## src/rtl/backdoor_arbiter.sv

```systemverilog
// Host-to-backdoor Wishbone arbiter: freezes the CPU system via halt on a sync boundary, then runs one beat to a ROM/RAM model.
// Optional ack timeout and error responses are enabled by defining BACKDOOR_TIMEOUT_EN.
module backdoor_arbiter #(
  parameter int NUM_ROMS       = 5,
  parameter int NUM_RAMS       = 2,
  parameter int SETTLE_CYCLES  = 2,
  parameter int HOLD_CYCLES    = 8,
  parameter int TIMEOUT_CYCLES = 64,
  localparam int NT            = NUM_ROMS + NUM_RAMS
) (
  input  logic             clock,
  input  logic             reset,
  input  logic             sync,
  output logic             halt,
  input  logic             wb_cyc_i,
  input  logic             wb_strobe_i,
  input  logic             wb_we_i,
  input  logic [31:0]      wb_addr_i,
  input  logic [31:0]      wb_data_i,
  output logic [31:0]      wb_data_o,
  output logic             wb_ack_o,
  output logic             wb_err_o,
  output logic [NT-1:0]    tgt_cyc_o,
  output logic [NT-1:0]    tgt_strobe_o,
  output logic             tgt_we_o,
  output logic [31:0]      tgt_addr_o,
  output logic [31:0]      tgt_data_o,
  input  logic [32*NT-1:0] tgt_data_i,
  input  logic [NT-1:0]    tgt_ack_i
);

`ifdef BACKDOOR_TIMEOUT_EN
  localparam bit TIMEOUT_EN = 1'b1;
`else
  localparam bit TIMEOUT_EN = 1'b0;
`endif

  typedef enum logic [2:0] {
    IDLE,
    SYNC_WAIT,
    SETTLE,
    ACCESS,
    RESP,
    HOLD
  } state_t;

  state_t         state_reg, state_next;
  logic [15:0]    cnt_reg, cnt_next;
  logic [NT-1:0]  sel_reg, sel_next;
  logic [NT-1:0]  strobe_reg, strobe_next;
  logic           halt_reg, halt_next;
  logic           ack_reg, ack_next;
  logic           err_reg, err_next;
  logic [31:0]    rdata_reg, rdata_next;
  logic           we_reg, we_next;
  logic [23:0]    addr_reg, addr_next;
  logic [31:0]    wdata_reg, wdata_next;

  logic [3:0]     sel;
  logic [NT-1:0]  hit;
  logic [31:0]    slice [NT];
  logic           valid;
  logic           req;
  logic           ack_sel;
  logic [31:0]    rd_data;
  logic           addr_unused;

  assign sel         = wb_addr_i[27:24];
  assign req         = wb_cyc_i & wb_strobe_i;
  assign valid       = |hit;
  assign addr_unused = &{1'b0, wb_addr_i[31:28]};

  // ROMs decode from sel 0 upward, RAMs from sel 8 upward.
  genvar gi;
  generate
    for (gi = 0; gi < NT; gi++) begin : g_target
      if (gi < NUM_ROMS) begin : g_rom
        assign hit[gi] = (sel == 4'(gi));
      end else begin : g_ram
        assign hit[gi] = (sel == 4'(8 + gi - NUM_ROMS));
      end
      assign slice[gi] = tgt_data_i[32*gi +: 32];
    end
  endgenerate

  always_comb begin
    rd_data = '0;
    for (int k = 0; k < NT; k++) begin
      if (sel_reg[k]) rd_data = rd_data | slice[k];
    end
  end

  assign ack_sel = |(tgt_ack_i & sel_reg);

  always_ff @(posedge clock) begin
    if (!reset) begin
      state_reg  <= IDLE;
      cnt_reg    <= '0;
      sel_reg    <= '0;
      strobe_reg <= '0;
      halt_reg   <= 1'b0;
      ack_reg    <= 1'b0;
      err_reg    <= 1'b0;
      rdata_reg  <= '0;
      we_reg     <= 1'b0;
      addr_reg   <= '0;
      wdata_reg  <= '0;
    end else begin
      state_reg  <= state_next;
      cnt_reg    <= cnt_next;
      sel_reg    <= sel_next;
      strobe_reg <= strobe_next;
      halt_reg   <= halt_next;
      ack_reg    <= ack_next;
      err_reg    <= err_next;
      rdata_reg  <= rdata_next;
      we_reg     <= we_next;
      addr_reg   <= addr_next;
      wdata_reg  <= wdata_next;
    end
  end

  always_comb begin
    state_next  = state_reg;
    cnt_next    = cnt_reg;
    sel_next    = sel_reg;
    strobe_next = '0;
    halt_next   = halt_reg;
    ack_next    = 1'b0;
    err_next    = 1'b0;
    rdata_next  = rdata_reg;
    we_next     = we_reg;
    addr_next   = addr_reg;
    wdata_next  = wdata_reg;

    case (state_reg)
      IDLE, HOLD: begin
        if (req) begin
          if (valid) begin
            sel_next   = hit;
            we_next    = wb_we_i;
            addr_next  = wb_addr_i[23:0];
            wdata_next = wb_data_i;
            // Already frozen in HOLD, so go straight to the target.
            if (state_reg == HOLD) begin
              state_next  = ACCESS;
              strobe_next = hit;
              cnt_next    = '0;
            end else begin
              state_next = SYNC_WAIT;
            end
          end else begin
            state_next = RESP;
            ack_next   = !TIMEOUT_EN;
            err_next   = TIMEOUT_EN;
            rdata_next = '0;
          end
        end else if (state_reg == HOLD) begin
          if (cnt_reg <= 16'd1) begin
            state_next = IDLE;
            halt_next  = 1'b0;
          end else begin
            cnt_next = cnt_reg - 16'd1;
          end
        end
      end

      SYNC_WAIT: begin
        if (!wb_cyc_i) begin
          state_next = IDLE;
        end else if (sync) begin
          state_next = SETTLE;
          halt_next  = 1'b1;
          cnt_next   = 16'(SETTLE_CYCLES);
        end
      end

      SETTLE: begin
        if (!wb_cyc_i) begin
          state_next = halt_reg ? HOLD : IDLE;
          cnt_next   = 16'(HOLD_CYCLES);
        end else if (cnt_reg <= 16'd1) begin
          state_next  = ACCESS;
          strobe_next = sel_reg;
          cnt_next    = '0;
        end else begin
          cnt_next = cnt_reg - 16'd1;
        end
      end

      ACCESS: begin
        if (!wb_cyc_i) begin
          state_next = halt_reg ? HOLD : IDLE;
          cnt_next   = 16'(HOLD_CYCLES);
        end else if (ack_sel) begin
          state_next = RESP;
          ack_next   = 1'b1;
          rdata_next = rd_data;
        end else if (TIMEOUT_EN && (cnt_reg >= 16'(TIMEOUT_CYCLES - 1))) begin
          state_next = RESP;
          err_next   = 1'b1;
          rdata_next = 32'hDEAD_BEEF;
        end else begin
          strobe_next = sel_reg;
          if (TIMEOUT_EN) cnt_next = cnt_reg + 16'd1;
        end
      end

      RESP: begin
        state_next = halt_reg ? HOLD : IDLE;
        cnt_next   = 16'(HOLD_CYCLES);
      end

      default: begin
        state_next = IDLE;
      end
    endcase
  end

  assign halt         = halt_reg;
  assign wb_ack_o     = ack_reg;
  assign wb_err_o     = err_reg;
  assign wb_data_o    = rdata_reg;
  assign tgt_cyc_o    = strobe_reg;
  assign tgt_strobe_o = strobe_reg;
  assign tgt_we_o     = we_reg;
  assign tgt_addr_o   = {8'h00, addr_reg};
  assign tgt_data_o   = wdata_reg;

endmodule

```

## config.mk

```make
export PLATFORM = asap7
export DESIGN_NAME = backdoor_arbiter
export DESIGN_NICKNAME = d
export VERILOG_FILES = /design/src/rtl/backdoor_arbiter.sv
export SDC_FILE = /design/constraint.sdc
export NUM_CORES = 1
export LEC_CHECK = 0
export BUFFER_PORTS_ARGS = -buffer_cell BUFx2_ASAP7_75t_R
export CAP_MARGIN = 20
export CELL_PAD_IN_SITES_DETAIL_PLACEMENT = 0
export CELL_PAD_IN_SITES_GLOBAL_PLACEMENT = 1
export CORE_MARGIN = 3
export CORE_UTILIZATION = 38
export CORNER = BC
export CTS_BUF_LIST = BUFx8_ASAP7_75t_R BUFx16f_ASAP7_75t_R
export DETAILED_ROUTE_END_ITERATION = 10
export GPL_TIMING_DRIVEN = 0
export HOLD_SLACK_MARGIN = 5.0
export PLACE_DENSITY_LB_ADDON = 0.15
export SYNTH_ARGS = -nofsm -noshare
export SYNTH_HDL_FRONTEND = slang
export SYNTH_SLANG_ARGS = --single-unit
```

## constraint.sdc

```tcl
# times in ps, capacitances in fF
create_clock -name clock -period 700 [get_ports clock]
set_clock_uncertainty 20 [all_clocks]
set_input_delay 0 -clock clock [delete_from_list [all_inputs] [get_ports clock]]
set_output_delay 0 -clock clock [all_outputs]
set_load 2 [all_outputs]
```

======== Yosys cells after proc, flatten, opt, wreduce, memory -nomap -nowiden ========
Index checks and enable logic that the tools add are counted.
word-level totals
  flip-flop bits (word level) ............. 124
  bits in latches ......................... 0
  RAM bits ................................ 0
  ROM bits ................................ 0
  bits of input ports ..................... 301
  output and inout port bits .............. 114
  word-level logic and storage cells ...... 116
  memories ................................ 0
operators by class
  add/subtract/negate cells ............... 1
  multipliers ............................. 0
  div/mod/pow operators ................... 0
  order comparisons ....................... 1
  equality and inequality tests ........... 28
  shifts and indexed selects .............. 0
  multiplexer cells ....................... 55
  bitwise operators ....................... 8
  reduce and logical (&&, ||, !) cells .... 13
operators with widths
  cell                                                  number
  two-way mux 32 bit                                    11
  OR 32 bit                                             6
  two-way mux 16 bit                                    10
  case mux 16 bit (5 select lines)                      1
  case mux 32 bit (2 select lines)                      1
  two-way mux 7 bit                                     7
  two-way mux 3 bit                                     11
  inequality test 3 bit, second input constant          7
  case mux 7 bit (3 select lines)                       1
  inequality test 2 bit, second input constant          10
  <= comparator 16 x 1 -> 1 bit, second input constant  1
  subtractor 16 x 1 -> 16 bit, second input constant    1
  case mux 3 bit (5 select lines)                       1
  OR reduction 7 bit                                    2
  AND reduction 5 bit                                   2
  two-way mux 1 bit                                     9
  == test 4 x 2 -> 1 bit, second input constant         2
  == test 4 bit, second input constant                  2
  AND 7 bit                                             1
  AND reduction 7 bit                                   1
  == test 3 x 2 -> 1 bit, second input constant         2
  == test 3 bit, second input constant                  2
  AND reduction 6 bit                                   1
  nonzero test 5 bit                                    1
  11 further kinds                                      13

======== Depth between registers and ports, before layout ========
Gate-level depths: netlist of the first run.
  depth in word-level cells ............... 16
  mapped depth ............................ 8

======== Least setup slack after synthesis of the first run ========
OpenSTA, ideal clock, no wires.
  path kind ............................... flip-flop to flip-flop
  start point ............................. register sel_reg[2]
  end point ............................... register rdata_reg[10], in the netlist wb_data_o[10]
  data arrival time ....................... 194.5 ps
  required time ........................... 664.9 ps
  slack ................................... 470.4 ps
  cell stages (with the launch flop) ...... 8
  buffers on the path ..................... 1
  clock period less this slack ............ 229.6 ps
  cell sequence ........................... DFFHQNx1 -> INVx3 -> AO222x2 -> OR3x1 -> AO33x2 -> NOR2x2 -> BUFx3 -> AO22x2
between the ends
  longest elaborated chain between the ends .. 12
RTL lines
  item                              line  RTL
  start, declared                   49    logic [NT-1:0] sel_reg, sel_next;
  start signal, assigned            111   sel_reg <= sel_next;
  two-way mux 32 bit                89    if (sel_reg[k]) rd_data = rd_data | slice[k];
  OR 32 bit                         89
  two-way mux 32 bit                89
  OR 32 bit                         89
  two-way mux 32 bit                89
  OR 32 bit                         89
  two-way mux 32 bit                89
  OR 32 bit                         89
  two-way mux 32 bit                89
  two-way mux 32 bit                195   end else if (ack_sel) begin
  two-way mux 32 bit                192   if (!wb_cyc_i) begin
  case mux 32 bit (2 select lines)  136   case (state_reg)
  end signal, assigned              116   rdata_reg <= rdata_next;
  end, declared                     54    logic [31:0] rdata_reg, rdata_next;
Parallel ways exist; a longest one is shown, timed or not. The select of a mux whose other input is x is not followed.
A chain may end at the register's enable or synchronous reset.

======== Worst setup path in the final report of the first run ========
  start point ............................. register sel_reg[3]
  end point ............................... register rdata_reg[23], in the netlist wb_data_o[23]
between the ends
  longest elaborated chain between the ends .. 10
RTL lines
  item                              line
  two-way mux 32 bit                89
  OR 32 bit                         89
  two-way mux 32 bit                89
  OR 32 bit                         89
  two-way mux 32 bit                89
  OR 32 bit                         89
  two-way mux 32 bit                89
  two-way mux 32 bit                195
  two-way mux 32 bit                192
  case mux 32 bit (2 select lines)  136
Parallel ways exist; a longest one is shown, timed or not. The select of a mux whose other input is x is not followed.

==> results_dict.tcl, run 1 <==
set metrics [dict create \
    status "complete, but fails checks" \
    violations "hold timing" \
    hpwl_um 3920 \
    grt_max_degree 17 \
    syn_area_um2 101 \
    swShare 0.346 \
    worst-setup-path-type "reg2reg" \
    clk_pin_slew_ps 11 \
    io_pins 415 \
    combPwrFrac 0.483 \
    grt_first_pass_wirelength_um 6850 \
    area_delta_synth_final_pct 84.6 \
    antenna_cells 0 \
    min_period_ps 289 \
    ys_types 36 \
    totalWireLength_um 5450 \
    die_y_um 22.3 \
    cts.path.max_buffers 2 \
    vias 13200 \
    stdcell_area_um2 186 \
    grt_setup_unrepaired "no" \
    timing.hold.ws_ps -9.13 \
    dieArea_um2 496 \
    cp_data_required_time_ps 732 \
    wl_per_cell_um 2.80 \
    syn_inst 791 \
    end_kind "flop" \
    final_cell_mix "BUFx2, DFFHQNx1, INVx1" \
    cts_tree "built" \
    clk_latency_ps 60 \
    ys.warnings.count 1 \
    dpl-instance-area_um2 133 \
    p_leak_nw 125 \
    path_max_fanout 10 \
    synthTopCellsByArea "DFFHQNx1, AO22x1, OA211x2" \
    track_usage 0.114 \
    seqCellArea_um2 36.2 \
    drt_iter0_markers 210 \
    clock_power_share 0.273 \
    grt_pass1_vias 10400 \
    gp_congestion 0.598 \
    final_common_cell "BUFx2" \
    htreeDepth 4 \
    nFillCells 1296 \
    finalSetupViolCount 0 \
    nets 2119 \
    worstMarginPinSlew_ps 53.6 \
    peakVddDrop_mv 3.94 \
    drive_gt1_frac 0.711 \
    fmax_mhz 3460 \
    postSynthAreaPerCell_um2 0.127 \
    cts_made_buffers 17 \
    fin_setup_tns_ps 0 \
    grt_overflow_total 0 \
    hp-class "in2reg" \
    synth.top_cell.area_share 0.360 \
    internal_power_mw 0.973 \
    die_width_um 22.3 \
    clock_sinks 124 \
    start_util 0.390 \
    timing.max_cap.violations 0 \
    core_area_um2 258 \
    drtPass1Iterations 4 \
    io_buffers 399 \
    cts_setup_buffers 0 \
    vias_per_cell 6.76 \
    synth_seq_cells 124 \
    yosysTopAreaCell "DFFHQNx1" \
    power_density_nw_per_um2 8010 \
    seqPwrFrac 0.245 \
    finalMaxSlewViolations 0 \
    critPathLaunchType "flop" \
    p_sw_mw 0.515 \
    rows 59 \
    finalCritPeriodShare 0.413 \
    drc_errors 0 \
    ys_seq_area_frac 0.360 \
    cp.arrival_ps 321 \
    cts_root_buffer "BUFx8" \
    hold_viol 24 \
    ant_nets 0 \
    slew_headroom 0.833 \
    multi_input_area_um2 52.8 \
]
-- final timing paths --
path | slack [ps] | startpoint | to | cells after the start
max | 411 | sel_reg[3]$_SDFFE_PN0P_ | wb_data_o[23]$_SDFFE_PN0P_ | 10
max reg2reg | 411 | sel_reg[3]$_SDFFE_PN0P_ | wb_data_o[23]$_SDFFE_PN0P_ | 10
min reg2reg | 28 | sel_reg[5]$_SDFFE_PN0P_ | tgt_cyc_o[5]$_SDFF_PN0_ | 2
min | -9 | tgt_data_i[11] | wb_data_o[11]$_SDFFE_PN0P_ | 6
-- logic make-up (layout without fill, tap and decap cells) --
kind of cell              count (synthesis)  count (layout)  share of synthesized area
AOI/OAI and AO/OA                       258             258                      0.334
and+or+nand+nor                         210             210                      0.187
buffers and inverters                   196            1228                      0.115
DFF                                     124             124                      0.360
xor gates and xnor gates                  2               2                    0.00333
other                                     1               9                   0.000435
-- area by class of cell --
| type | count | area share |
|---|---|---|
| Inverter | 116 | 0.0277 |
| Tie cell | 9 | 0.00212 |
| Timing Repair Buffer | 1000 | 0.393 |
| Clock inverter | 14 | 0.0147 |
| Sequential cell | 124 | 0.195 |
| Tap cell | 118 | 0.0185 |
| Clock buffer | 18 | 0.0303 |
| Buffer | 80 | 0.0346 |
| Multi-Input combinational cell | 470 | 0.284 |
-- per-layer routing --
| layer | share of wire | vias up | GRT usage | wire length (µm) |
|---|---|---|---|---|
| M7 | 0 | - | 0 | 0 |
| M6 | 0 | 2 | 0 | 0 |
| M5 | 0.10 | 4 | 0.0776 | 557 |
| M4 | 0.14 | 343 | 0.0658 | 757 |
| M3 | 0.45 | 1168 | 0.206 | 2440 |
| M2 | 0.31 | 6778 | 0.216 | 1690 |
| M1 | - | 4885 | - | - |
-- worst max-delay path, stage by stage (launching register included) --
cell,delay [ps]
DFFHQNx1,46
INVx2,16
AO222x2,32
BUFx2,14
OR3x1,21
BUFx2,17
AO33x2,35
AND4x2,24
BUFx6f,19
AO22x2,19
BUFx2,13
-- power groups by stage --
stage          Clock, mW  Sequential [mW]  Combinational [mW]
2_1_floorplan          0            0.368               0.485
3_3_place_gp           0            0.371               0.590
3_5_place_dp           0            0.371               0.591
4_1_cts            0.407            0.363               0.648
5_1_grt            0.417            0.366               0.744
6_report           0.406            0.364               0.718
-- what timing repair did --
item,CTS,global route
endpoints found under the hold margin,124,94
endpoints found under the setup margin,0,0
resized for setup,0,0
hold buffers,274,327
-- synth_stat cells (all sizes together) --
library cell / n
AND2: 16
AND3: 23
AND4: 14
AO21: 5
AO22: 98
AO221: 2
AO222: 33
AO32: 3
AO33: 1
AOI21: 14
AOI211: 2
BUF: 80
DFFHQN: 124
INV: 116
NAND2: 84
NAND3: 1
NOR2: 12
OA21: 26
OA211: 69
OA33: 1
OAI21: 4
OR2: 3
OR3: 54
OR4: 3
TIELO: 1
XNOR2: 2
-- through the flow --
| step | setup WS, ps | util | std cells | total power [mW] |
|---|---|---|---|---|
| after floorplan | 470 | - | 799 | 0.852 |
| after global placement | 445 | 0.517 | 1316 | 0.961 |
| after detailed placement | 446 | 0.517 | 1316 | 0.961 |
| after CTS | 416 | 0.627 | 1622 | 1.42 |
| after global routing | 403 | 0.719 | 1949 | 1.53 |
| final | 411 | 0.719 | 1949 | 1.49 |
(Power assumes the default switching activity.)
==> inputs of run 2 (changes only) <==
- ABC_AREA: unset -> 1
- CORE_UTILIZATION: 38 -> 33
- clock period: 700 -> 255 ps (I/O delays scaled with it)
==> results_dict.tcl, run 2 <==
set metrics [dict create \
    status "complete, but fails checks" \
    violations "hold timing" \
    timing.hold.ws_ps -39.6 \
    cp_data_required_time_ps 281 \
    min_period_ps 250 \
    wl_per_cell_um 2.62 \
    ys.flop_type "DFFHQNx1" \
    finalCritPeriodShare 0.979 \
    synth_async_sr_flop_share 0 \
    ant_nets 0 \
    synth.top_cell.area_share 0.313 \
    dieArea_um2 610 \
    clk_pin_slew_ps 11 \
    htreeDepth 4 \
    drive_gt1_frac 0.668 \
    crit_chain "AND2x2 -> NAND2x1 -> AOI21x1 -> NAND2x2 -> NAND2x2 -> INVx1 -> BUFx3 -> NAND2x1 -> OAI21x1" \
    io_pins 415 \
    max_stage_delay_ps 50 \
    synth_seq_cells 124 \
    area_delta_synth_final_pct 79.5 \
    cts_made_buffers 17 \
    nFillCells 1714 \
    p_total_mw 2.75 \
    yosysTopAreaCell "DFFHQNx1" \
    r2r_slack_ps 5 \
    synth_commonest_cells "OA21x2, INVx1, DFFHQNx1" \
    final_cell_mix "BUFx2, OA21x2, INVx1" \
    critPathLaunchType "flop" \
    final_common_cell "BUFx2" \
    cts.path.max_buffers 2 \
    post-place-ws_ps -4.83 \
    track_usage 0.0973 \
    synthTopCellsByArea "DFFHQNx1, OA21x2, NAND2x1" \
    setup_slack_ps 5.27 \
    ys.warnings.count 1 \
    cp_slowest_cell "DFFHQNx2" \
    rr_worst_depth 9 \
    drt_iter0_markers 185 \
    postSynthAreaPerCell_um2 0.124 \
    slew_headroom 0.805 \
    die_width_um 24.7 \
    power_density_nw_per_um2 13300 \
    dpl-instance-area_um2 149 \
    syn_inst 932 \
    hpwl_um 4120 \
    vias_per_cell 6.35 \
    path_buf_inv 2 \
    start_util 0.337 \
    die_y_um 24.7 \
    peakVddDrop_mv 9.36 \
    totalWireLength_um 5710 \
    nets 2334 \
    ys_seq_area_frac 0.313 \
    worst-setup-path-type "reg2reg" \
    finalMaxSlewViolations 0 \
    fmax_mhz 4000 \
    vias 13900 \
    drtPass1Iterations 4 \
    clock_sinks 124 \
    yosysMostFrequentCell "OA21x2" \
    whs_path_depth 6 \
    grt_pass1_vias 11000 \
    r2r-start "state_reg[0]$_SDFFE_PN0P_" \
    hold_start "tgt_data_i[9]" \
    hold_viol 32 \
    ys_types 32 \
    worst_hold_path.endpoint "wb_data_o[9]$_SDFFE_PN0P_" \
    core_area_um2 342 \
    antenna_cells 0 \
    path_max_fanout 10 \
    stdcell_area_um2 207 \
    syn_area_um2 115 \
    cts_root_buffer "BUFx8" \
    timing.max_cap.violations 0 \
    hp-class "in2reg" \
    path_delay_family "simple AND/OR/NAND/NOR gates" \
    cts_tree "built" \
    worstMarginPinSlew_ps 62.4 \
    r2r_end "wb_data_o[23]$_SDFFE_PN0P_" \
    io_buffers 400 \
    gp_congestion 0.583 \
    grt_max_degree 17 \
    finalSetupViolCount 0 \
    cp.arrival_ps 276 \
    fin_setup_tns_ps 0 \
    drc_errors 0 \
    rows 68 \
    p_leak_nw 134 \
    end_kind "flop" \
    grt_overflow_total 0 \
    path_depth 9 \
    grt_setup_unrepaired "yes" \
    grt_first_pass_wirelength_um 7120 \
    clk_latency_ps 62 \
]
-- run 2: cell types whose count changed after synthesis, moves of 26 or more --
cell,delta
NAND2x1,+39
AO222x2,-33
OA21x2,+112
AOI21x1,+67
OA211x2,-69
OR3x1,-53
AO22x2,-30
OAI21x1,+26
AOI221x1,+33
-- run 2: layout make-up --
cell class                 instances  area [µm²]  share of cell area
buffer                            77        6.02              0.0291
clock buffer                      18        5.63              0.0272
clock inverter                    14        3.11              0.0150
inverter                         137        6.05              0.0292
multi-input combinational        592        67.4               0.325
sequential                       124        36.2               0.175
tap                              136        3.97              0.0191
tie                                9       0.394             0.00190
timing repair buffer            1075        78.5               0.379
-- run 2: layer usage --
| metal | up-vias | global-route usage | wire, µm | part of all wire |
|---|---|---|---|---|
| M7 | - | 0 | 0 | 0 |
| M6 | 0 | 0 | 0 | 0 |
| M5 | 2 | 0.0547 | 481 | 0.084 |
| M4 | 271 | 0.0795 | 992 | 0.17 |
| M3 | 1158 | 0.156 | 2310 | 0.41 |
| M2 | 7094 | 0.196 | 1920 | 0.34 |
| M1 | 5334 | - | - | - |
-- run 2: report_power, final --
part / switching [mW] / internal (mW)
Combinational: 0.372 / 0.437
Sequential: 0.0135 / 0.780
Clock: 0.457 / 0.686
-- run 2: repair_timing --
| item | 4_1_cts | 5_1_grt |
|---|---|---|
| setup endpoints to repair | 32 | 111 |
| pin swaps | 2 | 2 |
| hold buffers | 304 | 365 |
| hold endpoints to repair | 124 | 89 |
| gates resized for setup | 4 | 5 |
| setup buffers | 2 | 4 |
-- run 2: worst max-delay path by stage --
stage / startpoint / endpoint / slack [ps]
6_report: state_reg[0]$_SDFFE_PN0P_ / wb_data_o[23]$_SDFFE_PN0P_ / 5
4_1_cts: state_reg[1]$_SDFFE_PN0P_ / wb_data_o[23]$_SDFFE_PN0P_ / 0.4
5_1_grt: state_reg[0]$_SDFFE_PN0P_ / wb_data_o[23]$_SDFFE_PN0P_ / -5
3_5_place_dp: state_reg[1]$_SDFFE_PN0P_ / wb_data_o[8]$_SDFFE_PN0P_ / -5
2_1_floorplan: state_reg[1]$_SDFFE_PN0P_ / sel_reg[6]$_SDFFE_PN0P_ / 16
3_3_place_gp: state_reg[1]$_SDFFE_PN0P_ / wb_data_o[9]$_SDFFE_PN0P_ / -6
-- run 2: metrics by stage --
step                      std cells   util
after floorplan                 940      -
after global placement         1476  0.435
after detailed placement       1476  0.435
after CTS                      1814  0.526
after global routing           2182  0.606
final                          2182  0.606
-- run 2: tightest hold or removal path: stages --
cell and delay, ps:
BUFx2 10, AO22x1 13, AOI221x1 7, AOI21x1 7, NAND2x1 8, OAI21x1 5
-- run 2: kinds of logic after synthesis --
kind of cell | Yosys count | synth area share
and+or+nand+nor | 209 | 0.171
xor gates and xnor gates | 6 | 0.00834
DFF | 124 | 0.313
other | 1 | 0.000379
AOI/OAI and AO/OA | 377 | 0.402
buffers and inverters | 215 | 0.105
